## src/rtl/fifo_wr_arbiter.sv

```systemverilog
// Round-robin arbiter sharing the link FIFO write port between NUM_REQ byte
// producers; each grant is capped at MAX_BURST accepted bytes.
module fifo_wr_arbiter #(
  parameter int NUM_REQ   = 4,
  parameter int MAX_BURST = 4,
  parameter int DATA_W    = 8
) (
  input  logic                      clk,
  input  logic                      rst_n,
  input  logic [NUM_REQ-1:0]        req,
  input  logic [NUM_REQ*DATA_W-1:0] req_data,
  input  logic                      full,
  output logic [NUM_REQ-1:0]        ack,
  output logic [NUM_REQ-1:0]        grant,
  output logic                      wr_fifo,
  output logic [DATA_W-1:0]         wr_data,
  output logic                      busy
);

  localparam int PTR_W = $clog2(NUM_REQ);

  typedef enum logic {IDLE, GRANT} state_t;

  state_t             state_reg, state_next;
  logic [NUM_REQ-1:0] grant_reg, grant_next;
  logic [PTR_W-1:0]   rr_ptr_reg, rr_ptr_next;
  logic [PTR_W-1:0]   gidx_reg, gidx_next;
  logic [3:0]         burst_cnt_reg, burst_cnt_next;
  logic               busy_reg, busy_next;

  logic [PTR_W-1:0]   cand_idx [NUM_REQ];
  logic [NUM_REQ-1:0] cand_req;
  logic [NUM_REQ-1:0] win_onehot;
  logic [PTR_W-1:0]   win_idx;
  logic               win_valid;
  logic [DATA_W-1:0]  slice_data [NUM_REQ];
  logic               req_g;
  logic [PTR_W-1:0]   after_g;

  // Candidate k is requester (rr_ptr + k) mod NUM_REQ; k = 0 has top priority.
  generate
    for (genvar gi = 0; gi < NUM_REQ; gi++) begin : g_cand
      logic [PTR_W:0] sum;
      assign sum          = {1'b0, rr_ptr_reg} + (PTR_W+1)'(gi);
      assign cand_idx[gi] = (sum >= (PTR_W+1)'(NUM_REQ)) ?
                            PTR_W'(sum - (PTR_W+1)'(NUM_REQ)) : PTR_W'(sum);
      assign cand_req[gi] = req[cand_idx[gi]];
      assign win_onehot[gi] = (win_idx == PTR_W'(gi));
    end
  endgenerate

  always_comb begin
    win_valid = 1'b0;
    win_idx   = '0;
    for (int k = NUM_REQ - 1; k >= 0; k--) begin
      if (cand_req[k]) begin
        win_valid = 1'b1;
        win_idx   = cand_idx[k];
      end
    end
  end

  // Grant is only non-zero in GRANT, so these AND-OR terms also force idle zeros.
  generate
    for (genvar gi = 0; gi < NUM_REQ; gi++) begin : g_port
      assign ack[gi]        = grant_reg[gi] & req[gi] & ~full;
      assign slice_data[gi] = grant_reg[gi] ? req_data[gi*DATA_W +: DATA_W] : '0;
    end
  endgenerate

  always_comb begin
    wr_data = '0;
    for (int k = 0; k < NUM_REQ; k++) begin
      wr_data = wr_data | slice_data[k];
    end
  end

  assign wr_fifo = |ack;
  assign grant   = grant_reg;
  assign busy    = busy_reg;
  assign req_g   = |(grant_reg & req);
  assign after_g = (gidx_reg == PTR_W'(NUM_REQ - 1)) ? '0 : gidx_reg + 1'b1;

  always_comb begin
    state_next     = state_reg;
    grant_next     = grant_reg;
    rr_ptr_next    = rr_ptr_reg;
    gidx_next      = gidx_reg;
    burst_cnt_next = burst_cnt_reg;
    busy_next      = busy_reg;
    case (state_reg)
      IDLE: begin
        if (win_valid) begin
          state_next     = GRANT;
          grant_next     = win_onehot;
          gidx_next      = win_idx;
          burst_cnt_next = '0;
          busy_next      = 1'b1;
        end
      end
      GRANT: begin
        // Releasing req or exhausting the burst both hand priority to g+1.
        if (!req_g || (wr_fifo && burst_cnt_reg == 4'(MAX_BURST - 1))) begin
          state_next  = IDLE;
          grant_next  = '0;
          busy_next   = 1'b0;
          rr_ptr_next = after_g;
        end else if (wr_fifo) begin
          burst_cnt_next = burst_cnt_reg + 4'd1;
        end
      end
      default: begin
        state_next = IDLE;
        grant_next = '0;
        busy_next  = 1'b0;
      end
    endcase
  end

  always_ff @(posedge clk) begin
    if (!rst_n) begin
      state_reg     <= IDLE;
      grant_reg     <= '0;
      rr_ptr_reg    <= '0;
      gidx_reg      <= '0;
      burst_cnt_reg <= '0;
      busy_reg      <= 1'b0;
    end else begin
      state_reg     <= state_next;
      grant_reg     <= grant_next;
      rr_ptr_reg    <= rr_ptr_next;
      gidx_reg      <= gidx_next;
      burst_cnt_reg <= burst_cnt_next;
      busy_reg      <= busy_next;
    end
  end

endmodule

```

## config.mk

```make
export PLATFORM = ihp-sg13g2
export DESIGN_NAME = fifo_wr_arbiter
export DESIGN_NICKNAME = d
export VERILOG_FILES = /design/src/rtl/fifo_wr_arbiter.sv
export SDC_FILE = /design/constraint.sdc
export NUM_CORES = 1
export LEC_CHECK = 0
export ABC_AREA = 1
export BUFFER_PORTS_ARGS = -buffer_cell sg13g2_buf_2
export CORE_MARGIN = 22
export CORE_UTILIZATION = 54
export CTS_BUF_LIST = sg13g2_buf_8 sg13g2_buf_16
export CTS_CLUSTER_SIZE = 4
export DETAILED_ROUTE_END_ITERATION = 10
export GPL_ROUTABILITY_DRIVEN = 0
export GPL_TIMING_DRIVEN = 0
export PLACE_DENSITY = 0.84
export SKIP_LAST_GASP = 1
export SYNTH_ARGS = -nofsm -noshare
export SYNTH_HDL_FRONTEND = slang
export SYNTH_SLANG_ARGS = --single-unit
```

## constraint.sdc

```tcl
create_clock -name clk -period 3 [get_ports clk]
set_input_delay 0.15 -clock clk [delete_from_list [all_inputs] [get_ports clk]]
set_output_delay 0.15 -clock clk [all_outputs]
set_load 0.02 [all_outputs]
```

# == Word-level counts from Yosys, hierarchy flattened ==
# Index checks and enable logic that the tools add are counted.
# totals
out_inout_bits,18
input_bits,39
word_cells,94
ff_bits,14
# op_classes
eq_ne,9
n_addsub,9
n_reduce_logical,10
order_cmp,8
mux,38
n_bitwise,14
# ops
cell,n
$mux W8,4
$or A8 B8 Y8,3
$mux W4,5
$mux W2,9
$pmux W4 S2,2
$lt A2 B3 Y1 const B,4
$mux W1,12
$ge A3 B3 Y1 const B,3
$and A1 B1 Y1,8
$bmux W1 S2,4
$reduce_or A4 Y1,2
$sub A2 B1 Y2 const B,4
$add A2 B2 Y3 const B,2
$eq A2 B2 Y1 const B,3
$ne A2 B2 Y1 const B,3
$reduce_and A2 Y1,3
$add A4 B1 Y4 const B,1
$and A4 B4 Y4,1
$eq A4 B2 Y1 const B,1
$pmux W1 S2,2
$add A2 B1 Y3 const B,1
$ge A2 B3 Y1 const B,1
$reduce_and A3 Y1,1
$add A2 B1 Y2 const B,1
7 further kinds,8

# == Logic depth before layout (Yosys ltp) ==
# Gate-level depths: netlist of the first run.
# logic_depth
word_depth,12
depth_mapped,13
depth_no_buf,12

# == Worst setup path after synthesis of the first run ==
# Ideal clock, no wire load.
# synth_path
kind,reg2reg
startpoint,"reg grant_reg[3], in the netlist grant[3]"
endpoint,"reg grant_reg[0], in the netlist grant[0]"
period_less_slack_ns,1.033
setup_ns,0.120
path_stages_with_launch,12
n_path_buf,1
arrival_time_ns,0.914
required_ns,2.880
setup_slack_ns,1.967
cell_sequence,dfrbpq_1 > buf_8 > nand2_2 > nand2_2 > nor2_2 > a21oi_2 > nor2_2 > nor2_2 > nor2_2 > nor2b_1 > nor2b_1 > nor2b_1
# synth_via
elab_chain_cells,7
word_cells_on_any_way,10
cone_classes,1 x eq/ne; 3 x bitwise; 6 x reduce/logical
# synth_lines
element,line_no,source
"start, declared",25,"logic [NUM_REQ-1:0] grant_reg, grant_next;"
"start signal, assigned",130,grant_reg <= grant_next;
$and A1 B1 Y1 (2 in a row),66,assign ack[gi] = grant_reg[gi] & req[gi] & ~full;
$reduce_or A4 Y1,78,assign wr_fifo = |ack;
$logic_and A1 B1 Y1,103,if (!req_g || (wr_fifo && burst_cnt_reg == 4'(MAX_BURST - 1))) begin
$logic_or A1 B1 Y1 (*),103,
$ne A2 B1 Y1 (no line) (*),--,
$reduce_and A2 Y1 (no line) (*),--,
# Mark *: on every way between the ends. The rest lies on a longest branch, timed or not.
# A chain may end at the register's enable or synchronous reset.

# == Worst setup path in the final report of the first run ==
# layout_path
startpoint,reg rr_ptr_reg[0]
endpoint,"reg grant_reg[3], in the netlist grant[3]"
# layout_via
elab_chain_cells,12
word_cells_on_any_way,36
cone_classes,7 x add/sub; 4 x order compare; 2 x eq/ne; 22 x mux; 1 x reduce/logical
# layout_lines
element,line_no,source
"start, declared",26,"logic [PTR_W-1:0] rr_ptr_reg, rr_ptr_next;"
"start signal, assigned",131,rr_ptr_reg <= rr_ptr_next;
$add A2 B2 Y3,44,"assign sum = {1'b0, rr_ptr_reg} + (PTR_W+1)'(gi);"
$ge A3 B3 Y1 or $sub A2 B1 Y2 (tied branches),"45, 46",
$mux W2,45,assign cand_idx[gi] = (sum >= (PTR_W+1)'(NUM_REQ)) ?
$bmux W1 S2,47,assign cand_req[gi] = req[cand_idx[gi]];
$mux W1 (not written as such),47,
$mux W2 (4 in a row),56,if (cand_req[k]) begin
$eq A2 B2 Y1,48,assign win_onehot[gi] = (win_idx == PTR_W'(gi));
$mux W4,93,if (win_valid) begin
$pmux W4 S2,91,case (state_reg)
# Parallel ways exist; a longest one is shown, timed or not. The select of a mux whose other input is x is not followed.

==> results of run 1 <==
[routing by layer]
metal | part of all wire (%) | track usage [%]
Metal2 | 53 | 17.1
Metal3 | 46 | 9.94
Metal4 | 1.4 | 0
Metal5 | 0 | 0
[cell usage after synthesis, types with 3 or more instances]
master	number	area (sq um)
nand2_1	52	377
dfrbpq_1	14	686
nor2_2	13	142
a21oi_1	12	109
nand2_2	12	131
nor2_1	11	79.8
inv_1	10	54.4
nand4_1	9	98.0
nand3_1	6	54.4
nor3_1	5	45.4
o21ai_1	5	45.4
buf_8	4	94.3
nor2b_1	3	27.2
[cells by family after synthesis]
kind of cell	after synthesis	share of synthesized area [%]
AOI/OAI and AO/OA	20	8.94
and+or+nand+nor	116	46.7
buffers and inverters	18	10.4
other	1	0.334
DFF	14	31.6
xor gates and xnor gates	3	2.01
[area by class of cell]
type                            count  area (sq um)  area share (%)
Multi-Input combinational cell    139          1250            43.3
Sequential cell                    14           686            23.7
Tie cell                           14           102            3.52
Clock buffer                        3          70.8            2.45
Timing Repair Buffer               62           552            19.1
Inverter                           13          87.1            3.02
Buffer                              5           140            4.84
[worst max-delay path, stage by stage, from the launching register on]
cell      delay [ns]
dfrbpq_1        0.22
buf_16          0.09
buf_1           0.23
nor2_2          0.11
nor3_1          0.13
nor2_1          0.06
nand2_1         0.05
nand3_1         0.13
nand2_1         0.11
nand3_1         0.10
a21oi_1         0.08
[report_power, final]
| part | internal [mW] | total [mW] | switching (mW) |
|---|---|---|---|
| Combinational | 0.133 | 0.308 | 0.175 |
| Clock | 0.0738 | 0.115 | 0.0416 |
| Sequential | 0.289 | 0.304 | 0.0156 |
[stage by stage]
stage	instance area, sq um	hold slack (ns)	worst slack (ns)	util (%)	std cells
2_1_floorplan	2270	0.237	1.97	-	185
3_3_place_gp	2770	0.281	1.88	72.9	241
3_5_place_dp	2820	0.292	1.57	74.1	247
4_1_cts	2890	0.220	1.56	76.0	250
5_1_grt	2890	0.238	1.40	76.0	250
6_report	2890	0.229	1.56	76.0	250
[worst max-delay path by stage]
stage	depth (start not counted)	start	end
final	10	rr_ptr_reg[0]	grant[3]
after CTS	10	rr_ptr_reg[0]	grant[3]
after global routing	11	rr_ptr_reg[0]	grant[0]
after floorplan	11	grant[3]	grant[0]
after detailed placement	10	rr_ptr_reg[0]	grant[3]
after global placement	11	rr_ptr_reg[0]	grant[0]
==> metrics.csv, run 1 <==
metric,value,unit
die_area,11500,sq um
hold_viol_final,0,
cts_buffer_depth,2,
synth_cell_types,24,
timing.final.crit_share,48.0,%
min_period,1.44,ns
powerDensity,252,nW/um^2
h-tree-depth,1,
pin_count,57,
path_class,flop to flop,
drt-total-wl,5.45,mm
die_h,107,um
grt_overflow,0,
max_freq,695,MHz
worstHoldPathType,primary input to flop,
rsz0062_at_grt,false,
yosysWarnings,1,
slew_headroom,89.5,%
clock-sinks,14,
grt_pass1_vias,1357,
cp.arrival,1.44,ns
total_power,0.728,mW
rrSetupSlack,1.56,ns
setup_viol,0,
drive_above_1_share,38.4,%
wl_metal3,2.50,mm
crit_required,3.00,ns
antenna_found_initial,0,
grt_max_degree,9,
wl_metal4,76,um
ys_ff_latch,14,
cts-resized-gates,0,
tns,0,ns
drv_fanout,0,
worstMarginPinSlew,0.263,ns
dp_hpwl,4.76,mm
dr.pass1.iters,4,
core,3800,sq um
min_from,rst_n,
critPathMaxFanout,8,
taps,0,
most-common-layout-cells,"buf_2, nand2_1, dfrbpq_1, tiehi, nor2_2",
cts-hold-fix-buffers,0,
die_w,107,um
ant_nets,0,
portBuffers,56,
drv_cap,0,
cts_buffers,3,
synth_area,2170,sq um
r2r_start,rr_ptr_reg[0],
leakagePower,79.6,nW
cts_setup_buffers,0,
ys.flop_type,dfrbpq_1,
grt_usage,6.53,%
grt_first_pass_wirelength,8.18,mm
r2r_end,grant[3],
cp-start-kind,flop,
hold_depth,3,
cts_root_buf,buf_8,
synthCells,172,
final_common_cell,buf_2,
wire_per_inst,21.8,um
start_util,57.1,%
clk-insertion-delay-late,0.13,ns
holdPathEnd,rr_ptr_reg[0],
synth.avg_cell_area,12.6,sq um
worstRegToRegCells,10,
ys_seq_area_share,31.6,%
fill_cells,176,
cts_tree,built,
viasPerCell,5.31,
fin_skew,0.00137,ns
clk_pin_slew_worst_paths,0.03,ns
antennaDiodeCount,0,
vias,1328,
final_nets,291,
areaGrowthSynthToFinish,33.0,%
status,"finished, final reports clean",
critPathCaptureType,flop,
drv_slew,0,
wl_metal2,2.88,mm
ir_worst_vdd,0.00313,V
drtIter0Drc,42,
drc,0,
num_rows,16,
(Power assumes the default switching activity.)
==> run 2: changes to the inputs <==
--- a/config.mk
+++ b/config.mk
@@ -8,13 +8,13 @@
 export ABC_AREA = 1
 export BUFFER_PORTS_ARGS = -buffer_cell sg13g2_buf_2
 export CORE_MARGIN = 22
-export CORE_UTILIZATION = 54
+export CORE_UTILIZATION = 50
 export CTS_BUF_LIST = sg13g2_buf_8 sg13g2_buf_16
 export CTS_CLUSTER_SIZE = 4
 export DETAILED_ROUTE_END_ITERATION = 10
 export GPL_ROUTABILITY_DRIVEN = 0
 export GPL_TIMING_DRIVEN = 0
-export PLACE_DENSITY = 0.84
+export PLACE_DENSITY = 0.78
 export SKIP_LAST_GASP = 1
 export SYNTH_ARGS = -nofsm -noshare
 export SYNTH_HDL_FRONTEND = slang
==> constraint.sdc (replaced) <==
create_clock -name clk -period 1.47 [get_ports clk]
set_input_delay 0.0735 -clock clk [delete_from_list [all_inputs] [get_ports clk]]
set_output_delay 0.0735 -clock clk [all_outputs]
set_load 0.02 [all_outputs]
==> run 2 against run 1 <==
Critical path depth grew 2. Clock power grew 100%. Via count up 1.5%. Utilization is 7.4 points lower. Sequential cell count stayed put. Largest power group unchanged. Sequential share of layout area down 0.060 points. Worst setup slack got worse by 1.4 ns. Combinational power rose by 100%. Critical path type unchanged. Cell count did not move.
==> metrics.csv, run 2 (synthesis results as in run 1) <==
metric,value,unit,change
cp_common_cell,nand2_2,,
cts_root_buf,buf_8,,
areaGrowthSynthToFinish,33.3,%,
crit_start,grant[1],,
antenna_found_initial,0,,unchanged
leakagePower,104,nW,+30%
r2r_start,grant[1],,
grt_pass1_vias,1376,,+1.4%
wire_per_inst,21.9,um,+0.61%
fin_skew,0.000426,ns,-0.000941 ns
taps,0,,unchanged
grt_usage,6.32,%,-0.21 points
path_class,flop to flop,,
ir_worst_vdd,0.00676,V,+120%
r2r_end,burst_cnt_reg[1],,
crit_required,1.47,ns,-1.53 ns
pin_count,57,,unchanged
dr.pass1.iters,5,,+1
p_clk_share,15.8,%,about the same
swShare,31.8,%,-0.18 points
cp.arrival,1.31,ns,-0.13 ns
slowest_stage,dfrbpq_1,,
start_util,51.4,%,-5.7 points
status,"finished, final reports clean",,
drv_cap,0,,unchanged
setup_viol,0,,unchanged
rsz0062_at_grt,false,,
cts_tree,built,,
drc,0,,unchanged
num_rows,17,,+1
tns,0,ns,unchanged
dp_hpwl,4.76,mm,-0.13%
grt_max_degree,9,,unchanged
cts-resized-gates,0,,unchanged
dpl_cell_area,2820,sq um,unchanged
final_common_cell,buf_2,,
cts_buffers,3,,unchanged
drt-total-wl,5.49,mm,+0.61%
antennaDiodeCount,0,,unchanged
drv_slew,0,,unchanged
rrSetupSlack,0.16,ns,-1.40 ns
max_stage_delay,0.20,ns,-0.03 ns
cts_buffer_depth,2,,unchanged
critPathCaptureType,flop,,
die_h,110,um,+2.3%
clk-insertion-delay-late,0.13,ns,about the same
final_util,68.5,%,-7.4 points
die_area,12100,sq um,+4.7%
p_comb_share,42.4,%,about the same
clk_pin_slew_worst_paths,0.03,ns,about the same
fill_cells,214,,+22%
hold_viol_final,0,,unchanged
die_w,110,um,+2.3%
seqPwrFrac,41.8,%,about the same
max_freq,763,MHz,+9.8%
viasPerCell,5.39,,+1.5%
hold_depth,3,,unchanged
h-tree-depth,1,,unchanged
slew_headroom,92.9,%,+3.3 points
dp_cells,247,,unchanged
wl_metal2,2.99,mm,+3.8%
fin_cells,250,,unchanged
most-common-layout-cells,"buf_2, nand2_1, dfrbpq_1, tiehi, nor2_2",,
clock-sinks,14,,unchanged
vias,1348,,+1.5%
drive_above_1_share,38.8,%,+0.40 points
drv_fanout,0,,unchanged
final_nets,291,,unchanged
portBuffers,56,,unchanged
worstMarginPinSlew,0.179,ns,-0.0836 ns
cts-hold-fix-buffers,0,,unchanged
wl_metal4,111,um,+46%
grt_first_pass_wirelength,8.60,mm,+5.1%
internal-power,1.01,mW,+100%
ant_nets,0,,unchanged
critPathMaxFanout,8,,unchanged
grt_overflow,0,,unchanged
cts_setup_buffers,0,,unchanged
p_switching,0.472,mW,+100%
core,4230,sq um,+11%
timing.final.crit_share,89.2,%,+41 points
powerDensity,513,nW/um^2,+100%
critical_path.endpoint,burst_cnt_reg[1],,
wl_metal3,2.39,mm,-4.4%
drtIter0Drc,71,,+69%
cp-start-kind,flop,,
finalInstanceArea,2900,sq um,+0.25%
worstHoldPathType,primary input to flop,,
crit_chain,buf_8 -> buf_1 -> nand2_2 -> nand2_2 -> nor2_2 -> a21oi_2 -> nand2_1 -> nor2_2 -> inv_2 -> nand2_2 -> a21oi_1 -> nor3_1,,
min_period,1.31,ns,-0.128 ns
worstRegToRegCells,12,,+2
[run 2: changes by cell type in the layout (fill, tap and decap cells not counted)]
cell,previous run,this run
buf_1,6,5
buf_4,0,1
[run 2: metal layers]
layer | vias to the layer above | track usage [%] | part of all wire, %
Metal1 | 711 | - | -
Metal5 | - | 0 | 0
Metal4 | 0 | 0.160 | 2.0
Metal2 | 607 | 16.9 | 54
Metal3 | 30 | 9.27 | 43
[run 2: worst min-delay path by stage]
stage | from | to | slack, ns
after floorplan | rst_n | burst_cnt_reg[0] | 0.16
after global placement | rst_n | gidx_reg[1] | 0.28
after detailed placement | rst_n | grant[0] | 0.28
after CTS | rst_n | burst_cnt_reg[0] | 0.14
after global routing | rst_n | grant[0] | 0.15
final | rst_n | burst_cnt_reg[0] | 0.15
[run 2: worst max-delay path: cells and delay by family (launching register included)]
kind            cells  cell delay [ns]
compound gates      2             0.15
flops               1             0.20
buf+inv             3             0.31
simple gates        7             0.51
[run 2: metrics by stage]
step	worst slack [ns]	total power, mW	hold slack, ns
finish	0.159	1.49	0.146
CTS	0.0210	1.49	0.141
floorplan	0.437	1.04	0.161
global route	0.0537	1.57	0.151
global placement	0.356	1.22	0.283
detailed placement	0.0614	1.25	0.282
[run 2: power groups by stage]
stage          combinational, mW  clock (mW)  sequential (mW)
2_1_floorplan              0.409           0            0.634
3_3_place_gp               0.594           0            0.624
3_5_place_dp               0.621           0            0.626
4_1_cts                    0.624       0.241            0.621
5_1_grt                    0.693       0.247            0.625
6_report                   0.630       0.235            0.621
[run 2: final cells by class]
type / instances / area [sq um] / area share, %
multi-input combinational: 139 / 1250 / 43.2
clock buffer: 3 / 70.8 / 2.44
inverter: 13 / 87.1 / 3.01
sequential: 14 / 686 / 23.7
buffer: 5 / 140 / 4.82
timing repair buffer: 62 / 559 / 19.3
tie: 14 / 102 / 3.51
==> run 3: changes to the inputs <==
--- a/config.mk
+++ b/config.mk
@@ -7,14 +7,15 @@
 export LEC_CHECK = 0
 export ABC_AREA = 1
 export BUFFER_PORTS_ARGS = -buffer_cell sg13g2_buf_2
+export CAP_MARGIN = 10
 export CORE_MARGIN = 22
-export CORE_UTILIZATION = 50
+export CORE_UTILIZATION = 35
 export CTS_BUF_LIST = sg13g2_buf_8 sg13g2_buf_16
 export CTS_CLUSTER_SIZE = 4
 export DETAILED_ROUTE_END_ITERATION = 10
 export GPL_ROUTABILITY_DRIVEN = 0
 export GPL_TIMING_DRIVEN = 0
-export PLACE_DENSITY = 0.78
+export PLACE_DENSITY = 0.57
 export SKIP_LAST_GASP = 1
 export SYNTH_ARGS = -nofsm -noshare
 export SYNTH_HDL_FRONTEND = slang
==> run 3 against run 2 <==
Non-clock buffer count is the same. Sequential power is essentially flat. Sequential share of layout area is essentially flat. Fmax shrank 0.14%. Clock power is essentially flat. Utilization shrank 20 points. Critical endpoint is now grant[0]. Count of clock-buffer cells in the layout is the same. Clock skew grew 0.00098 ns. Cell count is the same. Register-to-register slack is essentially flat. Power shrank 0.60%. Highest routed layer unchanged.
==> metrics.csv, run 3 (synthesis results as in run 1) <==
metric,value,unit,change
cts_tree,built,,
path_class,flop to flop,,
wl_metal2,2.45,mm,-18%
final_common_cell,buf_2,,
drv_cap,0,,unchanged
portBuffers,56,,unchanged
cts_buffer_depth,2,,unchanged
worstRegToRegCells,12,,unchanged
start_util,36.7,%,-15 points
critPathMaxFanout,8,,unchanged
cts_buffers,3,,unchanged
ir_worst_vdd,0.00466,V,-31%
clk-insertion-delay-late,0.13,ns,about the same
final_nets,291,,unchanged
taps,0,,unchanged
r2r_start,rr_ptr_reg[0],,
powerDensity,511,nW/um^2,-0.41%
vias,1293,,-4.1%
max_freq,762,MHz,-0.14%
die_w,123,um,+12%
grt_first_pass_wirelength,8.71,mm,+1.3%
grt_usage,5.02,%,-1.3 points
drc,0,,unchanged
drv_fanout,0,,unchanged
ant_nets,0,,unchanged
dr.pass1.iters,4,,-1
min_period,1.31,ns,+0.00179 ns
wire_per_inst,21.7,um,-1.2%
most-common-layout-cells,"buf_2, nand2_1, dfrbpq_1, tiehi, nor2_2",,
leakagePower,204,nW,+97%
h-tree-depth,1,,unchanged
num_rows,20,,+3
crit_start,rr_ptr_reg[0],,
dp_hpwl,4.73,mm,-0.58%
die_area,15100,sq um,+25%
dpl_cell_area,2820,sq um,unchanged
antenna_found_initial,0,,unchanged
worstHoldPathType,primary input to flop,,
r2r_end,grant[0],,
drt-total-wl,5.42,mm,-1.2%
slew_headroom,93.0,%,+0.13 points
tns,0,ns,unchanged
viasPerCell,5.17,,-4.1%
fin_skew,0.00140,ns,+0.000975 ns
critical_path.endpoint,grant[0],,
core,5910,sq um,+40%
clk_pin_slew_worst_paths,0.03,ns,about the same
grt_max_degree,9,,unchanged
setup_viol,0,,unchanged
drtIter0Drc,57,,-20%
drv_slew,0,,unchanged
cts_root_buf,buf_8,,
pin_count,57,,unchanged
antennaDiodeCount,0,,unchanged
drive_above_1_share,38.8,%,unchanged
grt_pass1_vias,1382,,+0.44%
wl_metal4,21,um,-81%
cp-start-kind,flop,,
hold_viol_final,0,,unchanged
areaGrowthSynthToFinish,33.1,%,
finalInstanceArea,2890,sq um,-0.19%
grt_overflow,0,,unchanged
status,"finished, final reports clean",,
clock-sinks,14,,unchanged
cp.arrival,1.33,ns,+0.02 ns
rsz0062_at_grt,false,,
die_h,123,um,+12%
rrSetupSlack,0.16,ns,about the same
wl_metal3,2.95,mm,+24%
critPathCaptureType,flop,,
timing.final.crit_share,89.3,%,+0.12 points
crit_required,1.48,ns,about the same
worstMarginPinSlew,0.176,ns,-0.00324 ns
cts-hold-fix-buffers,0,,unchanged
[run 3: changes by cell type in the layout (fill, tap and decap cells not counted)]
cell and delta:
buf_4 -1, buf_2 +1
[run 3: critical path, cell delays in order, from the launching register on]
cell and delay, ns:
dfrbpq_1 0.21, buf_16 0.09, buf_2 0.15, inv_8 0.05
nand2_2 0.03, nand2_2 0.07, nor2_2 0.09, a21oi_2 0.12
nor2_2 0.16, nor2_2 0.06, nor2b_1 0.07, nor2b_1 0.05
nor2b_1 0.04
[run 3: cell type report]
| class | count | area (sq um) |
|---|---|---|
| Fill cell | 380 | 3020 |
| Inverter | 13 | 87.1 |
| Timing Repair Buffer | 62 | 553 |
| Tie cell | 14 | 102 |
| Buffer | 5 | 140 |
| Multi-Input combinational cell | 139 | 1250 |
| Clock buffer | 3 | 70.8 |
| Sequential cell | 14 | 686 |
[run 3: power by group]
part           switching (mW)  internal, mW  total (mW)
clock                  0.0856         0.151       0.236
sequential             0.0296         0.589       0.619
combinational           0.350         0.271       0.621
[run 3: timing repair]
item,in CTS,in global routing
resized for setup,0,1
endpoints found under the setup margin,0,7
setup buffers,0,0
[run 3: stage by stage]
step | hold WS [ns] | std cells | setup slack (ns) | utilization [%] | power, mW
2_1_floorplan | 0.161 | 185 | 0.437 | - | 1.04
3_3_place_gp | 0.288 | 241 | 0.332 | 46.9 | 1.24
3_5_place_dp | 0.289 | 247 | 0.0580 | 47.6 | 1.25
4_1_cts | 0.151 | 250 | 0.0495 | 48.8 | 1.49
5_1_grt | 0.164 | 250 | 0.0221 | 48.9 | 1.57
6_report | 0.157 | 250 | 0.157 | 48.9 | 1.48
[run 3: how the worst min path moves through the flow]
stage          startpoint          endpoint  slack (ns)  cells after the start
2_1_floorplan       rst_n  burst_cnt_reg[0]        0.16                      2
3_3_place_gp        rst_n          grant[0]        0.29                      2
3_5_place_dp        rst_n  burst_cnt_reg[0]        0.29                      3
4_1_cts             rst_n  burst_cnt_reg[0]        0.15                      3
5_1_grt             rst_n          grant[0]        0.16                      2
6_report            rst_n          grant[0]        0.16                      2
[run 3: per-layer routing]
layer | track usage [%] | up-vias | share of wire (%)
Metal5 | 0 | - | 0
Metal4 | 0 | 0 | 0.39
Metal3 | 9.61 | 10 | 54
Metal2 | 10.5 | 573 | 45
Metal1 | - | 710 | -
